## src/rtl/demux1x2_buf_if.sv

```systemverilog
// Handshake bundle for demux1x2_buf: one input stream, two output channels and the
// per-channel delivery counters. The slave modport is the demux's view.
interface demux1x2_buf_if #(
  parameter int unsigned WIDTH = 4,
  parameter int unsigned CNT_W = 8
);
  logic [WIDTH-1:0] in_data;
  logic             in_sel;
  logic             in_valid;
  logic             in_ready;
  logic [WIDTH-1:0] out0_data;
  logic             out0_valid;
  logic             out0_ready;
  logic [WIDTH-1:0] out1_data;
  logic             out1_valid;
  logic             out1_ready;
  logic [CNT_W-1:0] cnt0;
  logic [CNT_W-1:0] cnt1;

  modport master (
    output in_data, in_sel, in_valid, out0_ready, out1_ready,
    input  in_ready, out0_data, out0_valid, out1_data, out1_valid, cnt0, cnt1
  );

  modport slave (
    input  in_data, in_sel, in_valid, out0_ready, out1_ready,
    output in_ready, out0_data, out0_valid, out1_data, out1_valid, cnt0, cnt1
  );
endinterface

```

## src/rtl/demux1x2_buf.sv

```systemverilog
// Registered 1-to-2 demultiplexer: each output channel has a one-entry holding register,
// so a stalled channel never blocks the other. Counts deliveries per channel.
module demux1x2_buf #(
  parameter int unsigned WIDTH = 4,
  parameter int unsigned CNT_W = 8
) (
  input logic            clk,
  input logic            rst,
  demux1x2_buf_if.slave  bus
);

  typedef enum logic {StEmpty, StFull} state_e;

  state_e           state_q [2];
  state_e           state_d [2];
  logic [WIDTH-1:0] data_q  [2];
  logic [WIDTH-1:0] data_d  [2];
  logic [CNT_W-1:0] cnt_q   [2];
  logic [CNT_W-1:0] cnt_d   [2];

  logic [1:0] full;
  logic [1:0] out_ready;
  logic [1:0] pop;
  logic [1:0] push_k;
  logic       in_ready;
  logic       push;

  always_comb begin
    out_ready = {bus.out1_ready, bus.out0_ready};
    full      = {state_q[1] == StFull, state_q[0] == StFull};
    pop       = full & out_ready;
    // A full channel can still accept when it is being drained on the same edge.
    in_ready  = ~full[bus.in_sel] | out_ready[bus.in_sel];
    push      = bus.in_valid & in_ready;
    push_k    = {push & bus.in_sel, push & ~bus.in_sel};

    for (int k = 0; k < 2; k++) begin
      state_d[k] = state_q[k];
      data_d[k]  = data_q[k];
      cnt_d[k]   = cnt_q[k] + CNT_W'(pop[k]);
      unique case (state_q[k])
        StEmpty: begin
          if (push_k[k]) begin
            state_d[k] = StFull;
            data_d[k]  = bus.in_data;
          end
        end
        StFull: begin
          if (pop[k] && push_k[k]) begin
            data_d[k] = bus.in_data;
          end else if (pop[k]) begin
            state_d[k] = StEmpty;
          end
        end
      endcase
    end
  end

  always_ff @(posedge clk or posedge rst) begin
    if (rst) begin
      for (int k = 0; k < 2; k++) begin
        state_q[k] <= StEmpty;
        data_q[k]  <= '0;
        cnt_q[k]   <= '0;
      end
    end else begin
      for (int k = 0; k < 2; k++) begin
        state_q[k] <= state_d[k];
        data_q[k]  <= data_d[k];
        cnt_q[k]   <= cnt_d[k];
      end
    end
  end

  assign bus.in_ready   = in_ready;
  assign bus.out0_data  = data_q[0];
  assign bus.out0_valid = full[0];
  assign bus.out1_data  = data_q[1];
  assign bus.out1_valid = full[1];
  assign bus.cnt0       = cnt_q[0];
  assign bus.cnt1       = cnt_q[1];

endmodule

```

## src/flat_wrapper.sv

```systemverilog
// flat-port wrapper written by rule: the top's interface ports become plain ports
module demux1x2_buf_flat 
#(
  parameter int unsigned WIDTH = 4,
  parameter int unsigned CNT_W = 8
)
  (clk, rst, bus_in_data, bus_in_sel, bus_in_valid, bus_out0_ready, bus_out1_ready, bus_in_ready, bus_out0_data, bus_out0_valid, bus_out1_data, bus_out1_valid, bus_cnt0, bus_cnt1);
  demux1x2_buf_if #(.WIDTH(WIDTH), .CNT_W(CNT_W)) bus_i ();
  input logic clk;
  input logic rst;
  input wire logic [$bits(bus_i.in_data)-1:0] bus_in_data;
  input wire logic [$bits(bus_i.in_sel)-1:0] bus_in_sel;
  input wire logic [$bits(bus_i.in_valid)-1:0] bus_in_valid;
  input wire logic [$bits(bus_i.out0_ready)-1:0] bus_out0_ready;
  input wire logic [$bits(bus_i.out1_ready)-1:0] bus_out1_ready;
  output wire logic [$bits(bus_i.in_ready)-1:0] bus_in_ready;
  output wire logic [$bits(bus_i.out0_data)-1:0] bus_out0_data;
  output wire logic [$bits(bus_i.out0_valid)-1:0] bus_out0_valid;
  output wire logic [$bits(bus_i.out1_data)-1:0] bus_out1_data;
  output wire logic [$bits(bus_i.out1_valid)-1:0] bus_out1_valid;
  output wire logic [$bits(bus_i.cnt0)-1:0] bus_cnt0;
  output wire logic [$bits(bus_i.cnt1)-1:0] bus_cnt1;
  assign bus_i.in_data = bus_in_data;
  assign bus_i.in_sel = bus_in_sel;
  assign bus_i.in_valid = bus_in_valid;
  assign bus_i.out0_ready = bus_out0_ready;
  assign bus_i.out1_ready = bus_out1_ready;
  assign bus_in_ready = bus_i.in_ready;
  assign bus_out0_data = bus_i.out0_data;
  assign bus_out0_valid = bus_i.out0_valid;
  assign bus_out1_data = bus_i.out1_data;
  assign bus_out1_valid = bus_i.out1_valid;
  assign bus_cnt0 = bus_i.cnt0;
  assign bus_cnt1 = bus_i.cnt1;
  demux1x2_buf #(.WIDTH(WIDTH), .CNT_W(CNT_W)) u_core (.clk(clk), .rst(rst), .bus(bus_i));
endmodule
```

## config.mk

```make
export PLATFORM = ihp-sg13g2
export DESIGN_NAME = demux1x2_buf_flat
export DESIGN_NICKNAME = d
export VERILOG_FILES = /design/src/rtl/demux1x2_buf_if.sv /design/src/rtl/demux1x2_buf.sv /design/src/flat_wrapper.sv
export SDC_FILE = /design/constraint.sdc
export NUM_CORES = 1
export LEC_CHECK = 0
export BUFFER_PORTS_ARGS = -buffer_cell sg13g2_buf_1
export CORE_UTILIZATION = 48
export CTS_CLUSTER_DIAMETER = 50
export DETAILED_ROUTE_END_ITERATION = 7
export PLACE_DENSITY_LB_ADDON = 0.2
export SLEW_MARGIN = 20
export SYNTH_ARGS = -nofsm -noshare
export SYNTH_HDL_FRONTEND = slang
export SYNTH_SLANG_ARGS = --single-unit
```

## constraint.sdc

```tcl
create_clock -name clk -period 1.19 [get_ports clk]
set_clock_uncertainty 0.2 [all_clocks]
set_input_delay 0.238 -clock clk [delete_from_list [all_inputs] [get_ports clk]]
set_output_delay 0.238 -clock clk [all_outputs]
set_load 0.1 [all_outputs]
```

==> impl_metrics.yaml, run 1 <==
run_status:
  status: "finished, violations left"
  violations: "negative setup slack"
floorplanning:
  die_x_um: 99.2
  ios: 37
  core_area_sq_um: 3860
  tapCellCount: 0
  die-area_sq_um: 9830
  die_h_um: 99.2
  initial_utilization_pct: 51.2
  rows: 16
setup_path:
  slowest_stage: "dfrbpq_2"
  max_stage_delay_ns: 0.21
  crit_required_ns: 0.75
  cp_top_family: "flip-flops"
  startpoint_type: "flop"
  path_class: "reg -> out"
  critical_path_buf_inv_count: 1
  path_cells: "nand2b_1 > mux2_2 > buf_8"
  cp_data_arrival_time_ns: 0.76
  path_max_fanout: 2
  crit_path_end_kind: "output port"
synthesis:
  synthSimpleGateAreaFrac_pct: 12.3
  synth_nets: 96
  synth_comb_area_leader: "simple AND/OR/NAND/NOR gates"
  netlist.area_leader.share_pct: 64.5
  synth_xor_area_share_pct: 11.8
  yosysTopAreaCell: "dfrbpq_1"
  ys_seq_elements: 26
  ys_seq_area_share_pct: 64.5
  synth-compound-area-share_pct: 0.918
  synth_ff_type: "dfrbpq_1"
  synth_cells: 86
  netlist_top_cells_count: "26 x dfrbpq_1, 12 x xnor2_1, 9 x mux2_1"
  netlist_area_sq_um: 1980
  synthMuxAreaShare_pct: 8.26
  ys_top_cells_by_area: "dfrbpq_1 64%, xnor2_1 8.8%, mux2_1 8.3%, xor2_1 2.9%, nand3_1 2.8%"
  synth_most_common_cell: "dfrbpq_1"
  ys_types: 15
  syn_area_per_cell_sq_um: 23.0
  yosys_warnings: 1
sta:
  layout_min_cycle_time_ns: 1.20
  drv_fanout: 0
  max-slew-margin-rel_pct: 91.4
  hold_viol: 0
  fmax_mhz: 835
  drv_slew: 0
  rsz0062_at_grt: "yes"
  fin_crit_sh_pct: 101
  layout_setup_ws_ns: -0.00819
  worst_slew_pin_slew_ns: 0.215
  setup-violations-final: 1
  fin_hold_ws_ns: 0.0205
  tns_ns: -0.00819
clock_network:
  cts_root_buf: "buf_2"
  numCtsBuffers: 5
  clock_latency_ns: 0.20
  cts.reportedPaths.clkPinSlew_ns: 0.08
  cts_tree: "done"
  clockBufferDepth: 2
  h-tree-depth: 2
  cts_sinks: 26
global_routing:
  overflow: 0
  grt_pass1_wl_um: 5440
  globalRouteTotalUtil_pct: 5.38
  grt_max_degree: 9
  grt_pass1_vias: 841
  antenna_found_initial: 0
final_layout:
  final_cells: 141
  fill_cells: 169
  final_layout_size_suffix_gt1_share_pct: 36.2
  area_delta_synth_final_pct: 34.0
  nets: 150
  multi_input_area_sq_um: 679
  ff_latch_area_sq_um: 1300
  antenna_cells: 0
detailed_routing:
  top_layer: "Metal4"
  drc: 0
  wl_metal2_um: 1990
  wl_metal4_um: 32
  vias_per_cell: 5.51
  ant_nets: 0
  route.metal3.wl_um: 1450
  vias: 777
  drtIter0Drc: 34
  drt-total-wl_um: 3470
  dr.pass1.iters: 4
  wire_per_inst_um: 24.6
min_path:
  holdCritPathClass: "in -> reg"
power:
  leakagePower_nw: 97.2
  pwr_density_cell_nw_per_um2: 1230
  vdd.ir_drop.worst_uv: 8140
  p_total_mw: 3.24
job:
  maxCapViolCount: 0
placed_design:
  preCtsSetupSlack_ns: -0.0322
  dp.cells: 127
  io_buffers: 36
  gp_congestion: 0.497
  place_hpwl_um: 2750
final cells by class:
cell class | count | share of cell area [%]
Clock buffer | 6 | 1.99
Clock inverter | 2 | 0.411
Inverter | 5 | 1.03
Multi-Input combinational cell | 53 | 25.6
Sequential cell | 26 | 48.9
Timing Repair Buffer | 49 | 22.0
cell usage in the layout, fill, tap and decap left out, drive strengths merged:
cell / instances
and4: 2
nand2b: 2
dlygate4sd3: 1
inv: 7
nor3: 4
buf: 54
nand2: 6
and3: 2
dfrbpq: 26
xor2: 4
mux2: 9
nand4: 2
xnor2: 12
nor2: 2
o21ai: 2
nand3: 6
sequential cells by signal, summed over array words and instances, names as in the netlist:
name and count:
u_core.bus.out1_valid 1, u_core.bus.out0_data 4, u_core.bus.cnt0 8, u_core.bus.cnt1 8, u_core.bus.out1_data 4, u_core.bus.out0_valid 1
what timing repair did:
item                                    4_1_cts  5_1_grt
endpoints found under the setup margin        1        8
hold buffers                                  1        0
setup buffers                                 3        2
pin swaps                                     0        1
resized for setup                             0        6
hold endpoints to repair                      1        0
power breakdown:
part	internal (mW)	switching [mW]
Sequential	1.51	0.154
Clock	0.0989	0.177
Combinational	0.359	0.950
worst paths after layout:
path | startpoint | to | slack, ns | cells after the start
setup / recovery | u_core.bus.out1_valid | bus_in_ready | -0.008 | 3
hold / removal | bus_in_data[1] | u_core.bus.out0_data[1] | 0.02 | 2
setup reg to reg | u_core.bus.out1_valid | u_core.bus.cnt1[7] | 0.06 | 5
hold reg to reg | u_core.bus.cnt0[7] | u_core.bus.cnt0[7] | 0.09 | 1
max in group asynchronous | rst | u_core.bus.out1_data[1] | 0.41 | 3
min in group asynchronous | rst | u_core.bus.cnt1[3] | 0.10 | 2
kinds of logic after synthesis:
family | count (synthesis)
AOI/OAI and AO/OA | 2
muxes | 9
xor gates and xnor gates | 16
DFF | 26
and+or+nand+nor | 26
buffers and inverters | 7
per-layer routing:
metal,GRT usage [%],vias to the layer above
Metal5,0,-
Metal4,0,0
Metal3,8.01,10
Metal2,14.3,350
Metal1,-,417
through the flow:
step	util, %	cell area, sq um
2_1_floorplan	-	2000
3_3_place_gp	64.3	2480
3_5_place_dp	64.3	2480
4_1_cts	66.9	2580
5_1_grt	68.6	2650
6_report	68.6	2650
No activity file was read; power rests on OpenSTA's default activity.
==> run 2: changes to the inputs <==
Settings changed: ABC_AREA set to 1.
==> impl_metrics.yaml, run 2 <==
synthesis:
  ys_seq_elements: 26
  syn_area_per_cell_sq_um: 18.8
  ys_types: 15
  netlist.area_leader.share_pct: 64.4
  synth_ff_type: "dfrbpq_1"
  synth_comb_area_leader: "simple AND/OR/NAND/NOR gates"
  ys_top_cells_by_area: "dfrbpq_1 64%, nand2_1 5.1%, o21ai_1 4.6%, inv_1 4.4%, nand3_1 3.7%"
  ys_seq_area_share_pct: 64.4
  netlist_top_cells_count: "26 x dfrbpq_1, 16 x inv_1, 14 x nand2_1"
  synthMuxAreaShare_pct: 0.917
  synth_nets: 115
  synth-compound-area-share_pct: 5.50
  synthSimpleGateAreaFrac_pct: 18.2
  synth_xor_area_share_pct: 5.87
  netlist_area_sq_um: 1980
  synth_most_common_cell: "dfrbpq_1"
  yosysTopAreaCell: "dfrbpq_1"
  yosys_warnings: 1
  synth_cells: 105
min_path:
  hold_path_depth: 3
  holdCritPathClass: "in -> reg"
clock_network:
  clock_latency_ns: 0.20
  cts_sinks: 26
  cts.reportedPaths.clkPinSlew_ns: 0.08
  h-tree-depth: 2
  cts_tree: "done"
  numCtsBuffers: 5
  cts_root_buf: "buf_2"
  clockBufferDepth: 2
sta:
  layout_min_cycle_time_ns: 1.20
  drv_fanout: 0
  rsz0062_at_grt: "yes"
  layout_setup_ws_ns: -0.00839
  drv_slew: 0
  tns_ns: -0.0130
  max-slew-margin-rel_pct: 90.9
  worst_slew_pin_slew_ns: 0.228
  setup-violations-final: 2
  fin_crit_sh_pct: 101
  hold_viol: 0
  fmax_mhz: 834
detailed_routing:
  drtIter0Drc: 34
  drt-total-wl_um: 3560
  drc: 0
  wire_per_inst_um: 21.1
  vias: 877
  dr.pass1.iters: 4
  ant_nets: 0
  vias_per_cell: 5.19
setup_path:
  path_class: "reg -> reg"
  cp_data_arrival_time_ns: 1.09
  crit_required_ns: 1.08
  slowest_stage: "dfrbpq_2"
  ff2ff_path_depth: 8
  path_max_fanout: 3
  max_stage_delay_ns: 0.21
  crit_path_end_kind: "flop"
  startpoint_type: "flop"
  path_cells: "buf_2 > nand2_2 > nor3_2 > nand3_1 > nor2_1 > nand3_1 > nand2_1 > nand2_1"
power:
  internal-power_mw: 1.92
  leakagePower_nw: 93.9
  power.share.clock_pct: 8.5
  power_frac_seq_pct: 50.1
  swShare_pct: 40.5
  switchingPower_mw: 1.31
  power_frac_comb_pct: 41.3
  vdd.ir_drop.worst_uv: 9290
  pwr_density_cell_nw_per_um2: 1220
job:
  maxCapViolCount: 0
floorplanning:
  die_x_um: 99.2
  initial_utilization_pct: 51.2
  die_h_um: 99.2
  die-area_sq_um: 9840
  rows: 16
  tapCellCount: 0
  ios: 37
  core_area_sq_um: 3860
final_layout:
  final_area_sq_um: 2640
  antenna_cells: 0
  fill_cells: 190
  final_layout_size_suffix_gt1_share_pct: 30.8
  area_delta_synth_final_pct: 33.7
  final_cell_mix: "25 x buf_1, 20 x buf_2, 20 x dfrbpq_1, 17 x inv_1, 16 x buf_4"
  nets: 178
  layout_commonest_cell: "buf_1"
global_routing:
  grt_pass1_wl_um: 5600
  globalRouteTotalUtil_pct: 5.45
  antenna_found_initial: 0
  grt_max_degree: 9
  grt_pass1_vias: 884
  overflow: 0
placed_design:
  place_hpwl_um: 2800
  gp_congestion: 0.477
  post_dp_cell_area_sq_um: 2500
  io_buffers: 36
run_status:
  violations: "negative setup slack"
  status: "finished, violations left"
==> run 2: timing repair <==
item                                    in CTS  in global routing
resized for setup                            0                  2
pin swaps                                    0                  1
setup buffers                                3                  2
endpoints found under the hold margin        0                  2
hold buffers                                 0                  2
endpoints found under the setup margin       1                  7
==> run 2: path summary, 6_finish.rpt <==
check | start | endpoint | slack [ns]
setup / recovery | u_core.bus.out0_valid | u_core.bus.cnt0[7] | -0.008
hold / removal | bus_in_data[0] | u_core.bus.out0_data[0] | 0.01
setup reg to reg | u_core.bus.out0_valid | u_core.bus.cnt0[7] | -0.008
hold reg to reg | u_core.bus.cnt1[0] | u_core.bus.cnt1[0] | 0.10
max in group asynchronous | rst | u_core.bus.cnt0[7] | 0.36
min in group asynchronous | rst | u_core.bus.cnt1[3] | 0.13
==> run 2: layout make-up <==
type / instances / area (sq um) / share of cell area [%]
Clock buffer: 6 / 52.6 / 1.99
Clock inverter: 2 / 10.9 / 0.412
Inverter: 16 / 88.9 / 3.36
Multi-Input combinational cell: 61 / 608 / 23.0
Sequential cell: 26 / 1280 / 48.6
Timing Repair Buffer: 58 / 599 / 22.6
==> run 2: metrics by stage <==
| step | power (mW) | hold WS, ns | std cells | util [%] | setup slack (ns) |
|---|---|---|---|---|---|
| after floorplan | 2.63 | 0.163 | 105 | - | -0.159 |
| after global placement | 2.95 | 0.0769 | 154 | 64.8 | -0.00306 |
| after detailed placement | 2.97 | 0.0788 | 154 | 64.8 | -0.0419 |
| after CTS | 3.24 | 0.00639 | 165 | 67.1 | -0.0228 |
| after global routing | 3.35 | 0.00199 | 169 | 68.5 | -0.0803 |
| final | 3.23 | 0.0142 | 169 | 68.5 | -0.00839 |
==> run 2: cell families after synthesis <==
group                  Yosys count
AO/OA/AOI/OAI                   12
flip-flops                      26
buffers and inverters           18
XOR/XNOR                         8
multiplexers                     1
AND/OR/NAND/NOR                 40
==> run 2: layer usage <==
| metal | wire length, um | vias up | GRT usage [%] |
|---|---|---|---|
| Metal2 | 2090 | 389 | 14.8 |
| Metal1 | - | 476 | - |
| Metal3 | 1420 | 12 | 7.82 |
| Metal5 | 0 | - | 0 |
| Metal4 | 54 | 0 | 0 |
==> run 2: power by group through the flow <==
stage	sequential (mW)	clock (mW)	combinational (mW)
finish	1.62	0.276	1.33
global route	1.64	0.321	1.39
CTS	1.62	0.288	1.34
detailed placement	1.65	0	1.33
global placement	1.64	0	1.32
floorplan	2.43	0	0.199
==> run 2: worst max-delay path: cells and delay by family, from the launching register on <==
family        cells  cell delay, ns
flops             1            0.21
buf+inv           1            0.07
simple gates      7            0.60
==> run 3: changes to the inputs <==
Settings changed: ABC_CLOCK_PERIOD_IN_PS set to 1500.
Clock period 1.19 ns to 1.5 ns, I/O delays scaled along.
==> impl_metrics.yaml, run 3 (synthesis gave the netlist of run 2 again) <==
clock_network:
  cts_sinks: 26
  cts_setup_buffers: 0
  numCtsBuffers: 5
  clockBufferDepth: 2
  cts_tree: "done"
  clock_latency_ns: 0.20
  ctsResizeCount: 0
  cts.reportedPaths.clkPinSlew_ns: 0.07
  h-tree-depth: 2
  cts_hold_buf: 0
  cts_root_buf: "buf_2"
floorplanning:
  die-area_sq_um: 9840
  rows: 16
  core_area_sq_um: 3860
  die_x_um: 99.2
  ios: 37
  die_h_um: 99.2
  tapCellCount: 0
  initial_utilization_pct: 51.2
sta:
  fmax_mhz: 767
  setup-violations-final: 0
  fin_hold_ws_ns: 0.0788
  drv_slew: 0
  layout_min_cycle_time_ns: 1.30
  rsz0062_at_grt: "no"
  worst_slew_pin_slew_ns: 0.427
  fin_crit_sh_pct: 86.9
  tns_ns: 0
  hold_viol: 0
  max-slew-margin-rel_pct: 83.0
  drv_fanout: 0
detailed_routing:
  ant_nets: 0
  drt-total-wl_um: 3200
  vias_per_cell: 5.15
  vias: 788
  drc: 0
  dr.pass1.iters: 4
  drtIter0Drc: 25
  wire_per_inst_um: 20.9
final_layout:
  final_cells: 153
  area_delta_synth_final_pct: 19.5
  antenna_cells: 0
  final_cell_mix: "38 x buf_1, 21 x dfrbpq_1, 18 x inv_1, 14 x nand2_1, 10 x o21ai_1"
  final_layout_size_suffix_gt1_share_pct: 13.7
  layout_commonest_cell: "buf_1"
  nets: 163
run_status:
  status: "finished, final reports clean"
global_routing:
  grt_max_degree: 9
  grt_pass1_vias: 857
  grt_pass1_wl_um: 5280
  globalRouteTotalUtil_pct: 5.14
  overflow: 0
  antenna_found_initial: 0
setup_path:
  critical_path_buf_inv_count: 1
  max_stage_delay_ns: 0.37
  crit_path_end_kind: "output port"
  path_max_fanout: 4
  cp_data_arrival_time_ns: 0.80
  slowest_stage: "buf_1"
  path_cells: "buf_1"
  cp_top_family: "buffers and inverters"
  startpoint_type: "flop"
  crit_required_ns: 1.00
  path_class: "reg -> out"
min_path:
  holdCritPathClass: "in -> reg"
placed_design:
  dp.cells: 146
  io_buffers: 36
  gp_congestion: 0.487
  place_hpwl_um: 2610
power:
  vdd.ir_drop.worst_uv: 4540
  p_total_mw: 2.42
  pwr_density_cell_nw_per_um2: 1020
  leakagePower_nw: 103
job:
  maxCapViolCount: 0
## run 3: cell types whose count changed in the layout (fill, tap and decap cells not counted), sizes merged
cell and delta:
dlygate4sd3 -2, buf -14
## run 3: per-layer routing
metal / GRT usage, % / vias to the layer above / wire length [um]
Metal4: 0 / 0 / 26
Metal1: - / 445 / -
Metal5: 0 / - / 0
Metal2: 13.6 / 334 / 1850
Metal3: 7.67 / 9 / 1330
## run 3: cell type report
class	count	area [sq um]
Clock inverter	2	10.9
Timing Repair Buffer	43	336
Sequential cell	26	1280
Fill cell	208	1500
Clock buffer	5	45.4
Multi-Input combinational cell	61	602
Inverter	16	87.1
## run 3: metrics by stage
stage | util (%) | setup WS [ns] | cell area, sq um
finish | 61.2 | 0.196 | 2360
global route | 61.2 | 0.132 | 2360
CTS | 61.2 | 0.183 | 2360
detailed placement | 59.8 | 0.151 | 2310
global placement | 59.8 | 0.169 | 2310
floorplan | - | -0.00173 | 1990
## run 3: power by group
group,internal (mW),switching (mW)
Sequential,1.19,0.0876
Combinational,0.146,0.790
Clock,0.0711,0.137
Total,1.40,1.01
## run 3: path summary, 6_finish.rpt
check / depth (start not counted) / slack [ns] / endpoint / startpoint
max in group asynchronous: 3 / 0.63 / u_core.bus.out1_data[2] / rst
max: 1 / 0.20 / bus_cnt1[2] / u_core.bus.cnt1[2]
min: 3 / 0.08 / u_core.bus.out1_data[0] / bus_in_data[0]
min in group asynchronous: 2 / 0.19 / u_core.bus.cnt0[1] / rst
min reg2reg: 1 / 0.09 / u_core.bus.cnt1[0] / u_core.bus.cnt1[0]
max reg2reg: 7 / 0.31 / u_core.bus.cnt1[7] / u_core.bus.out1_valid
